Note: the PDK is modified. The flow below ran on ASAP7 with modified .lib files, in which the cells' delays, pin capacitances and power were randomly rescaled. The results are therefore not those of the original ASAP7. The other PDK files (.lef, .gds, wire RC) are unchanged.

`config.mk`:
```
export PLATFORM = asap7
export DESIGN_NAME = onehot_bus_arbiter
export DESIGN_NICKNAME = d
export VERILOG_FILES = /design/src/rtl/arb_pkg.sv /design/src/rtl/rr_pick3.sv /design/src/rtl/onehot_bus_arbiter.sv
export SDC_FILE = /design/constraint.sdc
export NUM_CORES = 1
export LEC_CHECK = 0
export ABC_AREA = 1
export BUFFER_PORTS_ARGS = -buffer_cell BUFx2_ASAP7_75t_R
export CELL_PAD_IN_SITES_DETAIL_PLACEMENT = 0
export CELL_PAD_IN_SITES_GLOBAL_PLACEMENT = 1
export CORE_MARGIN = 2
export CORE_UTILIZATION = 47
export CORNER = TC
export CTS_CLUSTER_SIZE = 12
export DETAILED_ROUTE_END_ITERATION = 7
export PLACE_DENSITY = 0.81
export SETUP_SLACK_MARGIN = 5.0
export SKIP_LAST_GASP = 1
export SLEW_MARGIN = 40
export SYNTH_ARGS = -nofsm -noshare
export SYNTH_HDL_FRONTEND = slang
export SYNTH_SLANG_ARGS = --single-unit
export TC_NLDM_LIB_FILES = /design/modified/asap7sc7p5t_AO_RVT_TT_nldm_211120.lib /design/modified/asap7sc7p5t_INVBUF_RVT_TT_nldm_220122.lib /design/modified/asap7sc7p5t_OA_RVT_TT_nldm_211120.lib /design/modified/asap7sc7p5t_SIMPLE_RVT_TT_nldm_211120.lib /design/modified/asap7sc7p5t_SEQ_RVT_TT_nldm_220123.lib
```
`constraint.sdc`:
```
# times in ps, capacitances in fF
create_clock -name clk -period 330 [get_ports clk]
set_clock_uncertainty 10 [all_clocks]
set_input_delay 0 -clock clk [delete_from_list [all_inputs] [get_ports clk]]
set_output_delay 0 -clock clk [all_outputs]
set_load 1 [all_outputs]
```
`src/rtl/arb_pkg.sv`:
```
// Shared encodings for the one-hot bus arbiter: state bit indices, one-hot
// state constants and owner codes.
package arb_pkg;

  localparam int STATE_W = 6;

  localparam int IDLE   = 0;
  localparam int CYCLEA = 1;
  localparam int CYCLEC = 2;
  localparam int MSTRA  = 3;
  localparam int MSTRB  = 4;
  localparam int MSTRC  = 5;

  localparam logic [STATE_W-1:0] S_IDLE   = 6'b000001;
  localparam logic [STATE_W-1:0] S_CYCLEA = 6'b000010;
  localparam logic [STATE_W-1:0] S_CYCLEC = 6'b000100;

  localparam logic [1:0] OWN_A    = 2'd0;
  localparam logic [1:0] OWN_B    = 2'd1;
  localparam logic [1:0] OWN_C    = 2'd2;
  localparam logic [1:0] OWN_NONE = 2'd3;

endpackage

```
`src/rtl/rr_pick3.sv`:
```
// Combinational round-robin picker for three active-high requests; the search
// starts at the master after 'last'.
module rr_pick3
  import arb_pkg::*;
(
  input  logic [2:0] req,
  input  logic [1:0] last,
  output logic [2:0] win,
  output logic       any
);

  always_comb begin
    win = 3'b000;
    any = |req;
    case (last)
      OWN_A:   win = req[1] ? 3'b010 : req[2] ? 3'b100 : req[0] ? 3'b001 : 3'b000;
      OWN_B:   win = req[2] ? 3'b100 : req[0] ? 3'b001 : req[1] ? 3'b010 : 3'b000;
      default: win = req[0] ? 3'b001 : req[1] ? 3'b010 : req[2] ? 3'b100 : 3'b000;
    endcase
  end

endmodule

```
`src/rtl/onehot_bus_arbiter.sv`:
```
// Registered one-hot arbiter sharing one bus among masters A/B/C; each tenure
// runs arbitrate (CYCLEC), grant (MSTRx), turnaround (CYCLEA).
module onehot_bus_arbiter
  import arb_pkg::*;
#(
  parameter int MAX_HOLD = 16,
  parameter int CNT_W    = 8
) (
  input  logic               clk,
  input  logic               rst_n,
  input  logic               nREQA,
  input  logic               nREQB,
  input  logic               nREQC,
  input  logic               done,
  output logic [2:0]         gnt_n,
  output logic [STATE_W-1:0] state,
  output logic [1:0]         owner,
  output logic               timeout
);

  localparam bit               LIMIT_EN = (MAX_HOLD != 0);
  localparam logic [CNT_W-1:0] LIMIT    = CNT_W'(LIMIT_EN ? MAX_HOLD - 1 : 0);

  logic [STATE_W-1:0] r_state;
  logic [2:0]         r_gnt_n;
  logic [1:0]         r_owner;
  logic               r_timeout;
  logic [CNT_W-1:0]   r_count;
  logic [1:0]         r_last;

  logic [2:0]         w_req;
  logic [2:0]         w_win;
  logic               w_any;
  logic               w_onehot;
  logic               w_inMstr;
  logic               w_ownReq;
  logic               w_others;
  logic               w_limit;
  logic               w_exit;
  logic [STATE_W-1:0] w_next;

  assign w_req = ~{nREQC, nREQB, nREQA};

  rr_pick3 u_pick (
    .req  (w_req),
    .last (r_last),
    .win  (w_win),
    .any  (w_any)
  );

  assign w_onehot = (r_state != '0) && ((r_state & (r_state - 1'b1)) == '0);
  assign w_inMstr = |r_state[MSTRC:MSTRA];
  assign w_ownReq = (r_state[MSTRA] & w_req[0]) | (r_state[MSTRB] & w_req[1])
                  | (r_state[MSTRC] & w_req[2]);
  assign w_others = (r_state[MSTRA] & (w_req[1] | w_req[2]))
                  | (r_state[MSTRB] & (w_req[0] | w_req[2]))
                  | (r_state[MSTRC] & (w_req[0] | w_req[1]));
  assign w_limit  = LIMIT_EN && (r_count == LIMIT) && w_others;
  assign w_exit   = w_onehot && w_inMstr && (done || !w_ownReq || w_limit);

  // The winner vector lines up with the MSTRA..MSTRC bits, so it drops straight in.
  always_comb begin
    w_next = S_IDLE;
    if (w_onehot) begin
      if (r_state[IDLE] || r_state[CYCLEA]) begin
        w_next = w_any ? S_CYCLEC : S_IDLE;
      end else if (r_state[CYCLEC]) begin
        w_next = w_any ? {w_win, 3'b000} : S_IDLE;
      end else begin
        w_next = w_exit ? S_CYCLEA : r_state;
      end
    end
  end

  always_ff @(posedge clk or negedge rst_n) begin
    if (!rst_n) begin
      r_state   <= S_IDLE;
      r_gnt_n   <= 3'b111;
      r_owner   <= OWN_NONE;
      r_timeout <= 1'b0;
      r_count   <= '0;
      r_last    <= OWN_C;
    end else begin
      r_state   <= w_next;
      r_gnt_n   <= ~w_next[MSTRC:MSTRA];
      r_owner   <= w_next[MSTRA] ? OWN_A :
                   w_next[MSTRB] ? OWN_B :
                   w_next[MSTRC] ? OWN_C : OWN_NONE;
      r_timeout <= w_exit && w_limit && !done && w_ownReq;
      if (!w_inMstr) begin
        r_count <= '0;
      end else if (r_count != '1) begin
        r_count <= r_count + 1'b1;
      end
      if (w_exit) begin
        r_last <= r_owner;
      end
    end
  end

  assign gnt_n   = r_gnt_n;
  assign state   = r_state;
  assign owner   = r_owner;
  assign timeout = r_timeout;

endmodule

```
`asap7_excerpts/config.mk`:
```
# From asap7/config.mk (excerpt)
# The design's config.mk overrides what is set with ?=.
export DONT_USE_CELLS          = *x1p*_ASAP7* *xp*_ASAP7*
export DONT_USE_CELLS          += SDF* ICG*
export MIN_ROUTING_LAYER       ?= M2
export MIN_CLK_ROUTING_LAYER   ?= M4
export MAX_ROUTING_LAYER       ?= M7
```
`asap7_excerpts/tech.lef`:
```
# From asap7/lef/asap7_tech_1x_201209.lef (excerpt)
LAYER M1
  TYPE ROUTING ;
  DIRECTION VERTICAL ;
  PITCH 0.036 ;
  WIDTH 0.018 ;
END M1
LAYER M2
  TYPE ROUTING ;
  DIRECTION HORIZONTAL ;
  WIDTH 0.018 ;
  PITCH 0.045 0.036 ;
END M2
LAYER M3
  TYPE ROUTING ;
  DIRECTION VERTICAL ;
  PITCH 0.036 ;
  WIDTH 0.018 ;
END M3
LAYER M4
  TYPE ROUTING ;
  DIRECTION HORIZONTAL ;
  PITCH 0.048 ;
  WIDTH 0.024 ;
END M4
LAYER M5
  TYPE ROUTING ;
  DIRECTION VERTICAL ;
  PITCH 0.048 ;
  WIDTH 0.024 ;
END M5
LAYER M6
  TYPE ROUTING ;
  DIRECTION HORIZONTAL ;
  PITCH 0.064 ;
  WIDTH 0.032 ;
END M6
LAYER M7
  TYPE ROUTING ;
  DIRECTION VERTICAL ;
  PITCH 0.064 ;
  WIDTH 0.032 ;
  TYPE ROUTING ;
  DIRECTION VERTICAL ;
END M7
# From asap7/lef/asap7sc7p5t_28_R_1x_220121a.lef (excerpt)
SITE asap7sc7p5t
  CLASS CORE ;
  SIZE 0.054 BY 0.270 ;
END asap7sc7p5t
```
`asap7_excerpts/setRC.tcl`:
```
# From asap7/setRC.tcl (excerpt)
# kohm/um and fF/um, for estimates until the routed wires are extracted.
set_layer_rc -layer M2 -resistance 4.62311E-02 -capacitance 1.84542E-01
set_layer_rc -layer M3 -resistance 3.63251E-02 -capacitance 1.53955E-01
set_layer_rc -layer M4 -resistance 2.03083E-02 -capacitance 1.89434E-01
set_layer_rc -layer M5 -resistance 1.93005E-02 -capacitance 1.71593E-01
set_layer_rc -layer M6 -resistance 1.18619E-02 -capacitance 1.76146E-01
set_layer_rc -layer M7 -resistance 1.25311E-02 -capacitance 1.47030E-01
set_wire_rc -signal -resistance 3.23151E-02 -capacitance 1.73323E-01
set_wire_rc -clock -resistance 5.13971E-02 -capacitance 1.44549E-01
```
`asap7_excerpts/modified/cells.lib`:
```
/* modified .lib (not the original values) */
/* An excerpt, not the whole library; the values are the modified ones that the flow read. Cells:
   for some kinds of gate, the type with the most instances after synthesis of the first run. Some
   cells of the worst setup path after layout of the first run are included. Some of that path's
   arcs have their delay table, with only the index points near the path's slews and loads. Of an
   arc's conditions, only those that set its delay on the path are kept. The other tables are
   samples, cut to their first index points. All files have the units and conditions of the first.
   Other cells, attributes and tables are omitted. */
/* /design/modified/asap7sc7p5t_INVBUF_RVT_TT_nldm_220122.lib (modified) */
library (asap7sc7p5t_INVBUF_RVT_TT_nldm_211120) {
  delay_model : table_lookup;
  capacitive_load_unit (1,ff);
  leakage_power_unit : "1pW";
  time_unit : "1ps";
  voltage_unit : "1V";
  nom_voltage : 0.7;
  lu_table_template (delay_template_7x7_x1) {
    variable_1 : input_net_transition;
    variable_2 : total_output_net_capacitance;
  }
  cell (BUFx2_ASAP7_75t_R) {
    area : 0.0729;
    pin (Y) {
      direction : output;
      function : "A";
      timing () {
        related_pin : "A";
        timing_sense : positive_unate;
        timing_type : combinational;
        cell_rise (delay_template_7x7_x1) {
          index_1 ("5, 10");
          index_2 ("1.44, 2.88");
          values ( \
            "16.4535, 19.6749", \
            "18.1807, 21.3344" \
          );
        }
      }
    }
    pin (A) {
      direction : input;
      capacitance : 0.470166;
    }
  }
  cell (BUFx6f_ASAP7_75t_R) {
    area : 0.1458;
    leakage_power () {
      value : 221.007;
    }
    pin (Y) {
      direction : output;
      function : "A";
    }
    pin (A) {
      direction : input;
      capacitance : 1.05853;
    }
  }
  cell (INVx1_ASAP7_75t_R) {
    area : 0.04374;
    leakage_power () {
      value : 43.9966;
    }
    pin (Y) {
      direction : output;
      function : "!A";
      timing () {
        related_pin : "A";
        timing_sense : negative_unate;
        timing_type : combinational;
        cell_fall (delay_template_7x7_x1) {
          index_1 ("20, 40");
          index_2 ("0.72, 1.44");
          values ( \
            "9.49973, 12.5718", \
            "12.4729, 16.7532" \
          );
        }
      }
    }
    pin (A) {
      direction : input;
      capacitance : 0.694319;
    }
  }
}
/* /design/modified/asap7sc7p5t_OA_RVT_TT_nldm_211120.lib (modified) */
library (asap7sc7p5t_OA_RVT_TT_nldm_211120) {
  lu_table_template (delay_template_7x7_x1) {
    variable_1 : input_net_transition;
    variable_2 : total_output_net_capacitance;
  }
  power_lut_template (power_template_7x7_x1) {
    variable_1 : input_transition_time;
    variable_2 : total_output_net_capacitance;
  }
  cell (OA21x2_ASAP7_75t_R) {
    area : 0.10206;
    pin (Y) {
      direction : output;
      function : "(A1 * B) + (A2 * B)";
      timing () {
        related_pin : "B";
        timing_sense : positive_unate;
        timing_type : combinational;
        when : "(A1 * !A2)";
        cell_rise (delay_template_7x7_x1) {
          index_1 ("40, 80, 160");
          index_2 ("1.44, 2.88");
          values ( \
            "20.2137, 22.7768", \
            "24.421, 27.0539", \
            "30.2996, 33.0572" \
          );
        }
      }
    }
    pin (A1) {
      direction : input;
      capacitance : 0.554684;
    }
    pin (A2) {
      direction : input;
      capacitance : 0.584891;
    }
    pin (B) {
      direction : input;
      capacitance : 0.572654;
    }
  }
  cell (OAI21x1_ASAP7_75t_R) {
    area : 0.11664;
    leakage_power () {
      value : 147.089;
    }
    pin (Y) {
      direction : output;
      function : "(!A1 * !A2) + (!B)";
      internal_power () {
        related_pin : "B";
        when : "(!A1 * A2)";
        rise_power (power_template_7x7_x1) {
          index_1 ("5, 10");
          index_2 ("0.72, 1.44");
          values ( \
            "0.510024, 0.515502", \
            "0.495168, 0.505089" \
          );
        }
      }
    }
    pin (A1) {
      direction : input;
      capacitance : 1.1124;
    }
    pin (A2) {
      direction : input;
      capacitance : 0.952497;
    }
    pin (B) {
      direction : input;
      capacitance : 1.25069;
    }
  }
}
/* /design/modified/asap7sc7p5t_SIMPLE_RVT_TT_nldm_211120.lib (modified) */
library (asap7sc7p5t_SIMPLE_RVT_TT_nldm_211120) {
  lu_table_template (delay_template_7x7_x1) {
    variable_1 : input_net_transition;
    variable_2 : total_output_net_capacitance;
  }
  power_lut_template (power_template_7x7_x1) {
    variable_1 : input_transition_time;
    variable_2 : total_output_net_capacitance;
  }
  cell (AND2x2_ASAP7_75t_R) {
    area : 0.08748;
    leakage_power () {
      value : 122.825;
    }
    pin (Y) {
      direction : output;
      function : "(A * B)";
      timing () {
        related_pin : "B";
        timing_sense : positive_unate;
        timing_type : combinational;
        cell_rise (delay_template_7x7_x1) {
          index_1 ("10, 20, 40");
          index_2 ("1.44, 2.88");
          values ( \
            "17.2544, 20.2109", \
            "19.7539, 22.6885", \
            "23.9322, 26.9386" \
          );
        }
      }
    }
    pin (A) {
      direction : input;
      capacitance : 0.550992;
    }
    pin (B) {
      direction : input;
      capacitance : 0.600007;
    }
  }
  cell (NAND2x1_ASAP7_75t_R) {
    area : 0.08748;
    leakage_power () {
      value : 79.3749;
    }
    pin (Y) {
      direction : output;
      function : "(!A) + (!B)";
      internal_power () {
        related_pin : "B";
        rise_power (power_template_7x7_x1) {
          index_1 ("5, 10, 20");
          index_2 ("0.72, 1.44, 2.88");
          values ( \
            "0.281148, 0.292332, 0.30139", \
            "0.270087, 0.27885, 0.288985", \
            "0.259145, 0.265813, 0.275912" \
          );
        }
      }
    }
    pin (A) {
      direction : input;
      capacitance : 0.881263;
    }
    pin (B) {
      direction : input;
      capacitance : 0.881395;
    }
  }
  cell (NAND3x2_ASAP7_75t_R) {
    area : 0.2916;
    pin (Y) {
      direction : output;
      function : "(!A) + (!B) + (!C)";
      timing () {
        related_pin : "C";
        timing_sense : negative_unate;
        timing_type : combinational;
        cell_rise (delay_template_7x7_x1) {
          index_1 ("10, 20");
          index_2 ("2.88, 5.76, 11.52");
          values ( \
            "16.6592, 21.8798, 31.9637", \
            "19.674, 24.9092, 35.0008" \
          );
        }
      }
    }
    pin (A) {
      direction : input;
      capacitance : 2.35302;
    }
    pin (B) {
      direction : input;
      capacitance : 2.30009;
    }
    pin (C) {
      direction : input;
      capacitance : 2.12236;
    }
  }
  cell (NOR2x1_ASAP7_75t_R) {
    area : 0.08748;
    leakage_power () {
      value : 52.5202;
    }
    pin (Y) {
      direction : output;
      function : "(!A * !B)";
      timing () {
        related_pin : "A";
        timing_sense : negative_unate;
        timing_type : combinational;
        cell_rise (delay_template_7x7_x1) {
          index_1 ("10, 20");
          index_2 ("2.88, 5.76");
          values ( \
            "19.6124, 30.8605", \
            "22.4117, 33.688" \
          );
        }
      }
    }
    pin (A) {
      direction : input;
      capacitance : 0.931265;
    }
    pin (B) {
      direction : input;
      capacitance : 0.945977;
    }
  }
  cell (OR2x2_ASAP7_75t_R) {
    area : 0.08748;
    leakage_power () {
      value : 138.171;
    }
    pin (Y) {
      direction : output;
      function : "(A) + (B)";
      timing () {
        related_pin : "A";
        timing_sense : positive_unate;
        timing_type : combinational;
        cell_rise (delay_template_7x7_x1) {
          index_1 ("5, 10, 20");
          index_2 ("1.44, 2.88");
          values ( \
            "19.4377, 22.982", \
            "21.2911, 24.8522", \
            "24.8288, 28.3438" \
          );
        }
      }
    }
    pin (A) {
      direction : input;
      capacitance : 0.577657;
    }
    pin (B) {
      direction : input;
      capacitance : 0.593671;
    }
  }
  cell (TIEHIx1_ASAP7_75t_R) {
    area : 0.04374;
    leakage_power () {
      value : 1.01713;
    }
    pin (H) {
      direction : output;
      function : "1";
    }
  }
  cell (XOR2x2_ASAP7_75t_R) {
    area : 0.16038;
    leakage_power () {
      value : 189.043;
    }
    pin (Y) {
      direction : output;
      function : "(A * !B) + (!A * B)";
      timing () {
        related_pin : "A";
        timing_sense : positive_unate;
        timing_type : combinational;
        when : "!B";
        cell_rise (delay_template_7x7_x1) {
          index_1 ("5, 10, 20");
          index_2 ("1.44, 2.88, 5.76");
          values ( \
            "15.0063, 17.5513, 21.913", \
            "15.7921, 18.3354, 22.697", \
            "17.2492, 19.7806, 24.127" \
          );
        }
      }
    }
    pin (A) {
      direction : input;
      capacitance : 0.893212;
    }
    pin (B) {
      direction : input;
      capacitance : 0.94287;
    }
  }
}
/* /design/modified/asap7sc7p5t_SEQ_RVT_TT_nldm_220123.lib (modified) */
library (asap7sc7p5t_SEQ_RVT_TT_nldm_220123) {
  lu_table_template (delay_template_7x7) {
    variable_1 : input_net_transition;
    variable_2 : total_output_net_capacitance;
  }
  power_lut_template (passive_power_template_7x1) {
    variable_1 : input_transition_time;
  }
  cell (DFFASRHQNx1_ASAP7_75t_R) {
    area : 0.37908;
    leakage_power () {
      value : 285.669;
    }
    pin (QN) {
      direction : output;
      function : "IQN";
      timing () {
        related_pin : "CLK";
        timing_sense : non_unate;
        timing_type : rising_edge;
        cell_fall (delay_template_7x7) {
          index_1 ("10, 20, 40");
          index_2 ("2.88, 5.76, 11.52, 23.04");
          values ( \
            "73.0821, 87.317, 110.234, 151.333", \
            "76.6446, 90.882, 113.801, 154.901", \
            "82.6523, 96.894, 119.829, 160.897" \
          );
        }
      }
    }
    pin (CLK) {
      direction : input;
      capacitance : 0.402722;
      internal_power () {
        when : "(!D * !RESETN * !SETN * !QN)";
        rise_power (passive_power_template_7x1) {
          index_1 ("5, 10, 20");
          values ( \
            "0.38717, 0.382957, 0.375881" \
          );
        }
      }
    }
    pin (D) {
      direction : input;
      capacitance : 0.488661;
    }
    pin (RESETN) {
      direction : input;
      capacitance : 0.643617;
    }
    pin (SETN) {
      direction : input;
      capacitance : 0.939122;
    }
    ff (IQN,IQNN) {
      clear : "!SETN";
      clocked_on : "CLK";
      next_state : "!D";
      preset : "!RESETN";
    }
  }
}
```
Results with the modified .lib:
# Word level (Yosys, flattened, before mapping)

Index checks and enable logic that the tools add are counted.

Bits in latches: 0
Memory bits (read-only): 0
Output and inout port bits: 12
Memories kept: 0
Logic and storage cells: 68
Register bits: 22
Memory bits (writable): 0
Bits of input ports: 6

Div/mod/pow operators: 0
Equality and inequality tests: 5
Mux-type cells: 21
Reduce and logical (&&, ||, !) cells: 17
Add/subtract/negate cells: 2
Shifts and indexed selects: 0
Bitwise gates (word level): 16
$mul: 0
Order comparisons: 0

Operators by type and width:

| cell                                                                   | count |
|---|---|
| 6-bit 2-to-1 mux                                                       | 5 |
| 3-bit 2-to-1 mux                                                       | 8 |
| 8-bit 2-to-1 mux                                                       | 2 |
| 8-bit by 1-bit adder with 8-bit output (second input constant)         | 1 |
| 8-bit by 4-bit equality test with 1-bit output (second input constant) | 1 |
| 8-bit != test (second input constant)                                  | 1 |
| 1-bit logical AND                                                      | 7 |
| 1-bit OR                                                               | 7 |
| 1-bit AND                                                              | 6 |
| 6-bit AND                                                              | 1 |
| 6-bit zero test                                                        | 1 |
| 2-bit 2-to-1 mux                                                       | 3 |
| 3-bit NOT                                                              | 2 |
| 3-bit one-hot mux with 2 select lines                                  | 1 |
| 6-bit nonzero test                                                     | 1 |
| 3-bit OR reduction                                                     | 2 |
| 6-bit by 1-bit subtractor with 6-bit output (second input constant)    | 1 |
| 4-bit by 2-bit != test with 1-bit output (second input constant)       | 1 |
| 1-bit logical OR                                                       | 3 |
| 2-bit by 1-bit equality test with 1-bit output (second input constant) | 1 |
| 1-bit zero test                                                        | 2 |
| 2-bit zero test                                                        | 1 |
| 1-bit 2-to-1 mux                                                       | 2 |
| 2-bit by 1-bit != test with 1-bit output (second input constant)       | 1 |

# Logic depth before layout (Yosys ltp)

Gate-level depths: netlist of the first run.

Depth after elaboration: 15
Gate-level depth with buffers: 9
Mapped depth without buffers: 8

# Cells and area by module

From an unflattened synthesis of the first run, not the netlist that was laid out.

Cell total of the unflattened synthesis: 153
Area, all modules: 20.164 um^2

By module, submodules not included:

| module             | area each (um^2) | instances | seq. area each (um^2) | cells each |
|---|---|---|---|---|
| onehot_bus_arbiter | 18.764           | 1         | 8.340                 | 138 |
| rr_pick3           | 1.400            | 1         | 0.000                 | 15 |

# Least setup slack after synthesis of the first run

No wires, ideal clock.

Path type: register to register
Start point: register r_state[5], in the netlist state[5]
End point: register r_count[0]
Data required time: 298.2 ps
Buffers on the path: 0
Path slack: 78.2 ps
Library setup time: 21.8 ps
Arrival time: 219.9 ps
Cell stages (with the launch flop): 7
Period minus slack after synthesis: 251.8 ps
Path through: DFFASRHQNx1 > NAND2x2 > NOR2x2 > OR2x2 > INVx2 > NAND3x2 > NAND2x2

Longest elaborated chain between the ends: 2
Elaborated cells on any way between the ends: 3
Those cells by class: 1 x eq/ne; 1 x mux; 1 x reduce/logical

RTL lines:

| what                                                                                          | line                     | RTL |
|---|---|---|
| start: declaration                                                                            | onehot_bus_arbiter.sv:24 | `logic [STATE_W-1:0] r_state;` |
| start signal: assignment                                                                      | onehot_bus_arbiter.sv:84 | `r_state <= w_next;` |
| 3-bit OR reduction *                                                                          | onehot_bus_arbiter.sv:52 | `assign w_inMstr = \|r_state[MSTRC:MSTRA];` |
| 2-bit by 1-bit != test with 1-bit output (no line) / 8-bit 2-to-1 mux (equally long branches) | n/a                      |  |
| end signal: assignment                                                                        | onehot_bus_arbiter.sv:93 | `r_count <= r_count + 1'b1;` |
| end: declaration                                                                              | onehot_bus_arbiter.sv:28 | `logic [CNT_W-1:0] r_count;` |

Every way passes the cells marked *; elsewhere a longest branch is shown, timed or not.
A chain may end at the register's enable or synchronous reset.

# Worst setup path in the final report of the first run

Start point: register r_state[3], in the netlist state[3]
End point: register r_state[2], in the netlist state[2]

Longest elaborated chain between the ends: 5
Elaborated cells on any way between the ends: 6
Those cells by class: 1 x add/sub; 1 x mux; 1 x bitwise; 3 x reduce/logical

RTL lines:

| what                                        | line                     | RTL |
|---|---|---|
| 6-bit by 1-bit subtractor with 6-bit output | onehot_bus_arbiter.sv:51 | `assign w_onehot = (r_state != '0) && ((r_state & (r_state - 1'b1)) == '0);` |
| 6-bit AND                                   | onehot_bus_arbiter.sv:51 |  |
| 6-bit zero test                             | onehot_bus_arbiter.sv:51 |  |
| 1-bit logical AND *                         | onehot_bus_arbiter.sv:51 |  |
| 6-bit 2-to-1 mux *                          | onehot_bus_arbiter.sv:64 | `if (w_onehot) begin` |
| named net w_next[2]                         | onehot_bus_arbiter.sv:40 | `logic [STATE_W-1:0] w_next;` |

Mark *: on every way through the listed nets, which the timed path passes. The rest lies on a longest branch.

# Cells and area after synthesis of the first run, for the excerpt's cell types

Cells by type:

| cell             | count | area of all instances (um^2) |
|---|---|---|
| OAI21x1          | 25    | 2.916 |
| INVx1            | 23    | 1.006 |
| DFFASRHQNx1      | 22    | 8.340 |
| NAND2x1          | 16    | 1.400 |
| NOR2x1           | 14    | 1.225 |
| XOR2x2           | 5     | 0.802 |
| NAND3x2          | 4     | 1.166 |
| AND2x2           | 4     | 0.350 |
| BUFx6f           | 3     | 0.437 |
| OA21x2           | 3     | 0.306 |
| OR2x2            | 1     | 0.087 |
| TIEHIx1          | 1     | 0.044 |
| other types (13) | 31    | 3.893 |
| total            | 152   | 21.972 |

# Cell delays on the worst setup path of the routed design of the first run

With extracted wires. A load is pins plus wire; the timer also models wire resistance, so a delay can differ from the table's value at that load.

Path type: register to register
Clock arrival at the launching flip-flop: 43.1 ps

Arc by arc:

| cell        | timing arc | transitions  | wire delay to the input (ps) | input slew (ps) | fanout | load (fF) | cell delay (ps) |
|---|---|---|---|---|---|---|---|
| DFFASRHQNx1 | CLK -> QN  | rise -> fall | 0.0                          | 32.2            | 5      | 7.88      | 102.8 |
| AND2x2      | B -> Y     | fall -> fall | 0.5                          | 77.1            | 1      | 2.07      | 33.4 |
| NAND3x2     | C -> Y     | fall -> rise | 0.2                          | 11.9            | 3      | 5.61      | 22.0 |
| INVx1       | A -> Y     | rise -> fall | 0.3                          | 32.4            | 1      | 1.02      | 12.9 |
| NOR2x1      | A -> Y     | fall -> rise | 0.1                          | 13.9            | 4      | 4.56      | 27.0 |
| OA21x2      | B -> Y     | rise -> rise | 0.6                          | 45.2            | 1      | 0.72      | 19.5 |
| BUFx2       | A -> Y     | rise -> rise | 0.1                          | 6.8             | 2      | 1.80      | 17.8 |
| AND2x2      | B -> Y     | rise -> rise | 0.1                          | 11.8            | 1      | 0.59      | 16.0 |

Arrival time: 296.4 ps
Data required time: 351.2 ps
Path slack: 54.8 ps

Results with the modified .lib:
==> results of run 1 <==
-- registers in the layout, indices dropped and copies added (netlist names) --
signal	count
gnt_n	3
owner	2
r_count	8
r_last	2
state	6
timeout	1
-- worst max-delay path: stages, from the launching register on --
cell                     delay, ps
DFFASRHQNx1_ASAP7_75t_R        103
AND2x2_ASAP7_75t_R              33
NAND3x2_ASAP7_75t_R             22
INVx1_ASAP7_75t_R               13
NOR2x1_ASAP7_75t_R              27
OA21x2_ASAP7_75t_R              19
BUFx2_ASAP7_75t_R               18
AND2x2_ASAP7_75t_R              16
-- synth_stat cells, types with 4 or more instances --
cell type / n
XOR2x2_ASAP7_75t_R: 5
INVx1_ASAP7_75t_R: 23
NAND3x2_ASAP7_75t_R: 4
NAND3x1_ASAP7_75t_R: 4
DFFASRHQNx1_ASAP7_75t_R: 22
NOR2x2_ASAP7_75t_R: 4
INVx2_ASAP7_75t_R: 4
AND2x2_ASAP7_75t_R: 4
OAI21x1_ASAP7_75t_R: 25
NAND2x1_ASAP7_75t_R: 16
NOR2x1_ASAP7_75t_R: 14
NOR3x1_ASAP7_75t_R: 4
-- final cells by class --
cell class	instances	area, um^2	share of cell area (%)
inverters	30	1.50	5.69
clock inverters	1	0.0583	0.221
tie cells	22	0.962	3.65
clock buffers	3	0.219	0.829
multi-input cells	95	11.6	43.8
well taps	48	1.40	5.31
repair buffers	32	2.33	8.84
flip-flops and latches	22	8.34	31.6
-- cell families after synthesis --
| logic type | after synthesis | share of synthesized area [%] |
|---|---|---|
| other | 1 | 0.199 |
| XOR/XNOR | 7 | 5.11 |
| buffers and inverters | 34 | 9.22 |
| flip-flops | 22 | 38.0 |
| AND/OR/NAND/NOR | 57 | 31.0 |
| AO/OA/AOI/OAI | 31 | 16.5 |
-- metal layers --
layer / global-route usage (%) / share of wire [%]
M7: 0 / 0
M5: 0.989 / 1.1
M6: 0 / 0
M3: 7.36 / 47
M2: 9.45 / 40
M4: 1.66 / 11
-- stage by stage --
step | cells | setup WS (ps) | area (um^2)
floorplan | 173 | 78.2 | 22.9
detailed placement | 234 | 55.4 | 25.0
global placement | 234 | 61.6 | 25.0
finish | 253 | 54.8 | 26.4
CTS | 253 | 54.5 | 26.4
global route | 253 | 45.9 | 26.4
-- how the worst min path moves through the flow --
stage	endpoint	from	slack (ps)	depth (start not counted)
global route	r_count[1]$_DFFE_PN0P_	rst_n	5	5
detailed placement	r_count[1]$_DFFE_PN0P_	rst_n	4	1
global placement	r_count[1]$_DFFE_PN0P_	rst_n	4	1
CTS	r_count[1]$_DFFE_PN0P_	rst_n	5	5
finish	r_count[1]$_DFFE_PN0P_	rst_n	5	5
floorplan	gnt_n[0]$_DFF_PN1_	rst_n	-38	0
-- repair_timing --
| item | CTS | global route |
|---|---|---|
| endpoints found under the hold margin | 33 | 0 |
| setup buffers | 0 | 0 |
| hold buffers | 15 | 0 |
-- report_power, final --
group          internal, uW  switching [uW]  total (uW)  leakage [uW]
Clock                  14.1            22.3        36.4      0.000155
Sequential              137            26.6         164       0.00354
Combinational           160             204         364        0.0118
==> run metrics, run 1 <==
result of the run finished, final reports clean; total number of placement rows 24; # fillers between 200 and 300; setup repair after global routing missed its margin no; total count of hold-check failures in the final report 0; slew at the pin with the worst max-slew slack between 90 and 100 ps; final worst path period share between 80% and 90%; horizontal extent of the die 10.8 um; post-synthesis sequential area ratio ~38%; Vert. Die Dim about 11 um; source-to-sink clock delay at the later pin of the worst-skew pair approximately 45 ps; post-synthesis average cell area between 0.1 and 0.15 um^2; relative slew slack 71.1%; Max VDD drop about 0.0048 V; synthesis-to-finish area growth 20.0%; endpoint class of the critical path flop; net count reported at finish between 200 and 250; Port Buffers 17; via count of the first global-routing pass between 1,000 and 1,500; wire length of the first global-routing pass 634 um; Diodes inserted 0; TritonCTS clock tree done; critical path launch point state[3]$_DFF_PN0_; amount of wire on M4 after detailed routing between 40 and 50 um; reg-to-reg slack, setup between 50 and 60 ps; post-synthesis cell area 22.0 um^2; post-CTS sizing 0; Worst setup endpoint state[2]$_DFF_PN0_; gr usage total 4.00%; full die area ~120 um^2; number of clock buffers inserted by TritonCTS 3; Synth Instances between 150 and 200; post-DR vias/cell around 5.5; pin count of the biggest net entering global routing 23; logic depth of the worst register-to-register path 7; Clock transition at path regs 35 ps; routed via count between 1,000 and 1,500; most used flip-flop cell after synthesis DFFASRHQNx1_ASAP7_75t_R; count of antenna-violating nets left after detailed routing 0; final weighted congestion in routability-driven placement around 0.54; starting density of the core roughly 50%; wire length the detailed router placed on M2 around 150 um; Tmin final between 200 and 300 ps; clock sink total 22; worst reg2reg path endpoint state[2]$_DFF_PN0_; WHS between 4 and 5 ps; leading cell type in the layout, fill and taps excluded BUFx2_ASAP7_75t_R; maximum achievable frequency approximately 3600 MHz; origin of the critical flop-to-flop path state[3]$_DFF_PN0_; power after layout about 560 uW; share of layout cells above drive strength 1 between 30% and 40%; total power divided by cell area approximately 21,000 nW/um^2; total negative slack 0 ps; worst min-delay path category input port to async pin; core region area 43.7 um^2; final number of max-transition violations 0; biggest area contributors in the synthesized netlist DFFASRHQNx1_ASAP7_75t_R (38%), OAI21x1_ASAP7_75t_R (13%), NAND2x1_ASAP7_75t_R (6.4%), NOR2x1_ASAP7_75t_R (5.6%), NAND3x2_ASAP7_75t_R (5.3%); distinct cell type count of the synthesized netlist 25; reported max-cap violation count 0; final routed wire length divided by cell count ~1.5 um; I/O pin count 18; number of optimization iterations in the first detailed-route pass 2; H-Tree Depth 1; number of remaining DRC errors 0; total wire length roughly 370 um; top cell type by total area after synthesis DFFASRHQNx1_ASAP7_75t_R; clk buf depth 2; total M3 wirelength after detailed routing around 180 um; arrival time at the worst endpoint about 300 ps; total congestion overflow 0; top library cells by usage in the layout, fill and taps aside BUFx2_ASAP7_75t_R (35), OAI21x1_ASAP7_75t_R (25), INVx1_ASAP7_75t_R (23); top cell type's share of synthesized area between 30% and 40%; DPL Wire Length between 300 and 400 um; asr flop ratio synth 100%; number of DRC violations after detailed-routing iteration 0 24; WP data required ~350 ps; Yosys warning total 1; largest fanout on the critical path 5; register bit count reported by yosys 22; Setup crit start kind flop; leakage power figure 0.0155 uW; master cell of the clock root buffer BUFx2_ASAP7_75t_R; total setup violations reported at the end of the flow 0; Worst Path Class, Setup flop to flop; final standard cell utilization of the core between 60% and 70%
Note: power is estimated with default switching activity, not from simulation.
==> run 2, diff against run 1 <==
Settings changed: CORE_UTILIZATION 47 to 43, PLACE_DENSITY 0.81 to 0.78.
Clock period 330 ps to 230 ps, I/O delays scaled along.
Results with the modified .lib:
==> run 2 against run 1 <==
Effect of this change: the flow now finishes with violations (negative setup slack); global-route usage increased by 0.26 points; sequential share of layout area decreased by 3.2 points; worst hold slack got worse by 0.53 ps; via count increased by 11%; count of clock-buffer cells in the layout unchanged; non-clock buffer count increased by 26; critical endpoint is now state[5]$_DFF_PN0_; largest cell class unchanged; highest routed layer unchanged.
==> run metrics, run 2 (synthesized netlist as in run 1, its figures left out) <==
maximum achievable frequency 4250 MHz (+17%); via count of the first global-routing pass 1,426 (+5.8%); clk buf depth 2 (unchanged); core region area 47.7 um^2 (+9.2%); Worst Path Class, Setup flop to flop; total count of hold-check failures in the final report 0 (unchanged); total wire length 406 um (+9.7%); Clock transition at path regs 35 ps (about the same); worst min-delay path category input port to flop; clock share of power 5.5% (-0.9 points); final std cells w/o fill 281 (+11%); global routing M3 resource utilization 8.75% (+1.4 points); share of layout cells above drive strength 1 43.7% (+9.6 points); full die area 124 um^2 (+5.8%); WP data required 248 ps (-103 ps); final number of max-transition violations 0 (unchanged); GR Util M2 9.74% (+0.29 points); reported max-cap violation count 0 (unchanged); largest fanout on the critical path 4 (-1); Switch Pwr 394 uW (+56%); DPL Wire Length 327 um (+8.0%); pin count of the biggest net entering global routing 23 (unchanged); part of the total power dissipated in combinational logic 72.6% (+8.0 points); setup repair after global routing missed its margin yes; worst path setup slack after routing -5.02 ps (-59.8 ps); master cell of the clock root buffer BUFx2_ASAP7_75t_R; Tmin final 235 ps (-40.2 ps); Setup crit start kind flop; Vert. Die Dim 11.1 um (+2.9%); WHS 4.12 ps (-0.531 ps); Int Pwr 578 uW (+86%); post-DR vias/cell 5.47 (-0.37%); number of clock buffers inserted by TritonCTS 3 (unchanged); final weighted congestion in routability-driven placement 0.534 (-0.39%); synthesis-to-finish area growth 33.7%; slew at the pin with the worst max-slew slack 95.4 ps (+2.73 ps); top library cells by usage in the layout, fill and taps aside BUFx2_ASAP7_75t_R (31), OAI21x1_ASAP7_75t_R (25), BUFx3_ASAP7_75t_R (25); leakage power figure 0.0187 uW (+21%); total number of placement rows 25 (+4.2%); Max VDD drop 0.00823 V (+70%); Placed Instances 258 (+10%); number of remaining DRC errors 0 (unchanged); final routed wire length divided by cell count 1.44 um (-1.2%); horizontal extent of the die 11.1 um (+2.9%); Net Sw Frac 40.5% (-4.3 points); count of antenna-violating nets left after detailed routing 0 (unchanged); wire length of the first global-routing pass 690 um (+8.8%); H-Tree Depth 1 (unchanged); gr usage total 4.26% (+0.26 points); arrival time at the worst endpoint 253 ps (-43 ps); clock sink total 22 (unchanged); Diodes inserted 0 (unchanged); M4 global-route usage 1.07% (-0.59 points); number of flip-flops in the largest register 8 (unchanged); I/O pin count 18 (unchanged); leading cell type in the layout, fill and taps excluded BUFx2_ASAP7_75t_R; total power divided by cell area 33,100 nW/um^2 (+55%); relative slew slack 70.2% (-0.85 points); number of optimization iterations in the first detailed-route pass 3 (+1); routed via count 1,537 (+11%); final worst path period share 102% (+19 points); Port Buffers 17 (unchanged); result of the run finished, violations left; global-route layer with the greatest usage M2; number of DRC violations after detailed-routing iteration 0 11 (-54%); net count reported at finish 238 (+12%); register with the highest flop count r_count; power share of the sequential group 21.9% (-7.1 points); source-to-sink clock delay at the later pin of the worst-skew pair 45 ps (about the same); total negative slack -26.7 ps (-26.7 ps); total setup violations reported at the end of the flow 10 (+10); failing checks negative setup slack; endpoint class of the critical path flop; TritonCTS clock tree done; # fillers 248 (-1.6%); total congestion overflow 0 (unchanged); starting density of the core 46.0% (-4.2 points)
## run 2: critical path, cell delays in order (launching register included)
cell and delay (ps):
DFFASRHQNx1_ASAP7_75t_R 82, BUFx3_ASAP7_75t_R 30, INVx3_ASAP7_75t_R 9, OAI21x1_ASAP7_75t_R 6, NAND2x1_ASAP7_75t_R 9, NOR2x1_ASAP7_75t_R 14
OAI21x1_ASAP7_75t_R 13, INVx2_ASAP7_75t_R 14, NOR2x2_ASAP7_75t_R 17, NOR2x1_ASAP7_75t_R 13
## run 2: stage by stage
step,utilization [%],power (uW),area (um^2),setup slack (ps)
floorplan,-,711,23.1,-17.5
global placement,57.3,873,27.4,-1.04
detailed placement,57.3,878,27.4,-5.03
CTS,60.9,965,29.1,-3.74
global route,61.5,1010,29.4,-9.88
finish,61.5,972,29.4,-5.02
## run 2: power groups by stage
| stage | combinational, uW | sequential [uW] | clock, uW |
|---|---|---|---|
| 2_1_floorplan | 486 | 225 | 0 |
| 3_3_place_gp | 649 | 224 | 0 |
| 3_5_place_dp | 653 | 225 | 0 |
| 4_1_cts | 697 | 213 | 55.4 |
| 5_1_grt | 735 | 214 | 57.9 |
| 6_report | 706 | 213 | 53.9 |
## run 2: final timing paths
path	from	cells after the start	to	slack [ps]
worst max-delay path	state[4]$_DFF_PN0_	9	state[5]$_DFF_PN0_	-5
worst min-delay path	nREQA	7	timeout$_DFF_PN0_	4
worst max register to register	state[4]$_DFF_PN0_	9	state[5]$_DFF_PN0_	-5
worst min register to register	owner[1]$_DFF_PN1_	1	r_last[1]$_DFFE_PN1P_	42
max in group asynchronous	rst_n	5	state[0]$_DFFE_PN1P_	146
min in group asynchronous	rst_n	5	r_last[0]$_DFFE_PN0P_	5
## run 2: area by class of cell
type,instances,area (um^2),area share [%]
multi-input combinational,95,11.9,40.3
sequential,22,8.34,28.4
timing repair buffer,58,4.96,16.9
inverter,30,1.53,5.21
tap,50,1.46,4.96
tie,22,0.962,3.28
clock buffer,3,0.219,0.744
clock inverter,1,0.0583,0.199
## run 2: routing by layer
| layer | routed length, um | share of wire, % |
|---|---|---|
| M7 | 0 | 0 |
| M6 | 0 | 0 |
| M5 | 9 | 2.2 |
| M4 | 23 | 5.7 |
| M3 | 202 | 50 |
| M2 | 171 | 42 |
## run 2: what timing repair did
action	in CTS	in global routing
pin swaps	12	11
hold endpoints to repair	36	0
gates cloned	0	0
setup buffers	5	3
gates resized for setup	3	1
hold buffers	11	0
endpoints found under the setup margin	15	20
==> run 3, diff against run 2 <==
--- a/config.mk
+++ b/config.mk
@@ -10,5 +10,4 @@
 export CELL_PAD_IN_SITES_DETAIL_PLACEMENT = 0
 export CELL_PAD_IN_SITES_GLOBAL_PLACEMENT = 1
-export CORE_MARGIN = 2
 export CORE_UTILIZATION = 43
 export CORNER = TC
--- a/constraint.sdc
+++ b/constraint.sdc
@@ -4,3 +4,3 @@
 set_input_delay 0 -clock clk [delete_from_list [all_inputs] [get_ports clk]]
 set_output_delay 0 -clock clk [all_outputs]
-set_load 1 [all_outputs]
+set_load 5 [all_outputs]
Results with the modified .lib:
==> run 3 against run 2 <==
Effect of this change: the run still ends with negative setup slack unresolved; die area shrank 33%; first-iteration DRC count decreased by 27%; wire length down 3.7%; fmax down 0.36%; largest cell class unchanged; utilization is 2.0 points lower; sequential cell count did not move; sequential share of layout area down 0.17 points; worst setup slack got worse by 0.85 ps; largest power group unchanged; via count down 1.2%; clock power fell by 2%.
==> run metrics, run 3 (synthesized netlist as in run 1, its figures left out) <==
clock sink total 22 (unchanged); failing checks negative setup slack; horizontal extent of the die 9.15 um (-18%); largest fanout on the critical path 7 (+3); routed via count 1,519 (-1.2%); number of optimization iterations in the first detailed-route pass 4 (+1); global routing M3 resource utilization 13.3% (+4.6 points); Worst setup endpoint r_count[0]$_DFFE_PN0P_; clock share of power 5.1% (-0.4 points); Switch Pwr 431 uW (+9.5%); number of clock buffers inserted by TritonCTS 3 (unchanged); final worst path period share 103% (+0.37 points); number of flip-flops in the largest register 8 (unchanged); worst path setup slack after routing -5.87 ps (-0.851 ps); origin of the critical flop-to-flop path state[4]$_DFF_PN0_; net count reported at finish 237 (-0.42%); arrival time at the worst endpoint 254 ps (about the same); part of the total power dissipated in combinational logic 74.0% (+1.4 points); source-to-sink clock delay at the later pin of the worst-skew pair 44 ps (about the same); reg-to-reg slack, setup -6 ps (about the same); wire length of the first global-routing pass 654 um (-5.2%); # fillers 262 (+5.6%); global-route layer with the greatest usage M3; worst min-delay path category input port to flop; leakage power figure 0.0189 uW (+0.95%); multi-input logic area 11.9 um^2 (+0.49%); reported max-cap violation count 0 (unchanged); final std cells w/o fill 282 (+0.36%); total power divided by cell area 35,200 nW/um^2 (+6.3%); gr usage total 6.02% (+1.8 points); number of remaining DRC errors 0 (unchanged); worst reg2reg path endpoint r_count[0]$_DFFE_PN0P_; H-Tree Depth 1 (unchanged); power after layout 1040 uW (+6.9%); power share of the sequential group 20.9% (-1.0 points); via count of the first global-routing pass 1,502 (+5.3%); number of DRC violations after detailed-routing iteration 0 8 (-3); slowest CP cell DFFASRHQNx1_ASAP7_75t_R; Crit path largest cell delay 76 ps (-6 ps); critical path launch point state[4]$_DFF_PN0_; Net Sw Frac 41.5% (+0.97 points); count of antenna-violating nets left after detailed routing 0 (unchanged); relative slew slack 70.8% (+0.62 points); sequential cell area in the final layout 8.34 um^2 (unchanged); Placed Instances 260 (+0.78%); register with the highest flop count r_count; endpoint class of the critical path flop; total count of hold-check failures in the final report 0 (unchanged); placement-stage worst setup slack -3.26 ps (+1.77 ps); full die area 83.7 um^2 (-33%); critical-path cell list BUFx3 > NAND2x2 > NOR2x2 > OR2x2 > INVx2 > NAND3x2 > NAND2x2; top library cells by usage in the layout, fill and taps aside BUFx2_ASAP7_75t_R (29), OAI21x1_ASAP7_75t_R (25), BUFx3_ASAP7_75t_R (24); master cell of the clock root buffer BUFx2_ASAP7_75t_R; logic depth of the worst register-to-register path 7 (-2); Worst Path Class, Setup flop to flop; total setup violations reported at the end of the flow 10 (unchanged); Clock transition at path regs 35 ps (about the same); Port Buffers 17 (unchanged); starting density of the core 44.2% (-1.8 points); synthesis-to-finish area growth 34.5%; final weighted congestion in routability-driven placement 0.531 (-0.51%); leading cell type in the layout, fill and taps excluded BUFx2_ASAP7_75t_R; Diodes inserted 0 (unchanged); slew at the pin with the worst max-slew slack 93.4 ps (-1.98 ps); Setup crit start kind flop; result of the run finished, violations left; GR Util M2 12.6% (+2.8 points); pin count of the biggest net entering global routing 23 (unchanged); WP data required 248 ps (about the same); post-DR vias/cell 5.39 (-1.5%); total congestion overflow 0 (unchanged); Max VDD drop 0.00694 V (-16%); final number of max-transition violations 0 (unchanged); Vert. Die Dim 9.15 um (-18%); setup repair after global routing missed its margin yes; total wire length 391 um (-3.7%); M4 global-route usage 1.20% (+0.13 points); total number of placement rows 26 (+4.0%); DPL Wire Length 307 um (-6.1%); Tmin final 236 ps (+0.851 ps); Int Pwr 608 uW (+5.2%); core region area 49.7 um^2 (+4.0%); final routed wire length divided by cell count 1.39 um (-4.0%); TritonCTS clock tree done; share of layout cells above drive strength 1 43.9% (+0.19 points); maximum achievable frequency 4240 MHz (-0.36%); clk buf depth 2 (unchanged); I/O pin count 18 (unchanged); cell seen most often among critical-path stages NAND2x2_ASAP7_75t_R
run 3: cell count changes in the layout (fill, tap and decap cells not counted):
cell / change
BUFx3_ASAP7_75t_R: -1
NOR2x1_ASAP7_75t_R: -1
BUFx6f_ASAP7_75t_R: +2
BUFx2_ASAP7_75t_R: -2
NOR2x2_ASAP7_75t_R: +1
run 3: repair_timing:
action                                  in CTS  in global routing
setup buffers                                4                  3
endpoints found under the hold margin       36                  0
hold buffers                                11                  0
gates cloned                                 0                  0
resized for setup                            5                  3
pin swaps                                   10                  9
endpoints found under the setup margin      22                 23
run 3: worst min path at each step:
stage / startpoint / endpoint / slack, ps / cells after the start
after floorplan: rst_n / gnt_n[0]$_DFF_PN1_ / -38 / 0
after global placement: rst_n / r_count[5]$_DFFE_PN0P_ / 4 / 1
after detailed placement: rst_n / r_count[4]$_DFFE_PN0P_ / 5 / 1
after CTS: nREQA / timeout$_DFF_PN0_ / 3 / 7
after global routing: nREQA / timeout$_DFF_PN0_ / 4 / 7
final: nREQC / timeout$_DFF_PN0_ / 6 / 7
run 3: area by class of cell:
class                      count  area share [%]
tap                           52            5.13
tie                           22            3.26
sequential                    22            28.2
clock buffer                   3           0.740
clock inverter                 1           0.197
multi-input combinational     95            40.3
timing repair buffer          57            17.0
inverter                      30            5.18
run 3: worst max-delay path, delay by kind of cell (launching register included):
family	cells	cell delay, ps
buffers and inverters	2	37
DFF	1	76
and+or+nand+nor	5	93
run 3: per-layer routing:
layer  vias to the layer above  part of all wire (%)  routed length [um]
M7                           -                     0                   0
M6                           0                     0                   0
M5                           0                   2.6                  10
M4                          18                   4.6                  18
M3                          51                    54                 212
M2                         850                    38                 150
M1                         600                     -                   -
run 3: power groups by stage:
stage | logic (uW) | registers, uW | clock network [uW]
2_1_floorplan | 525 | 225 | 0
3_3_place_gp | 678 | 227 | 0
3_5_place_dp | 686 | 227 | 0
4_1_cts | 738 | 219 | 54.6
5_1_grt | 800 | 218 | 57.4
6_report | 769 | 217 | 52.6
run 3: metrics by stage:
stage / area (um^2) / util, % / setup TNS, ps / hold slack [ps]
floorplan: 23.1 / - / -135 / -38.3
global placement: 27.4 / 55.2 / -3.10 / 3.69
detailed placement: 27.4 / 55.2 / -18.0 / 5.05
CTS: 29.2 / 58.7 / -30.8 / 3.24
global route: 29.6 / 59.5 / -131 / 4.49
finish: 29.6 / 59.5 / -20.3 / 6.17
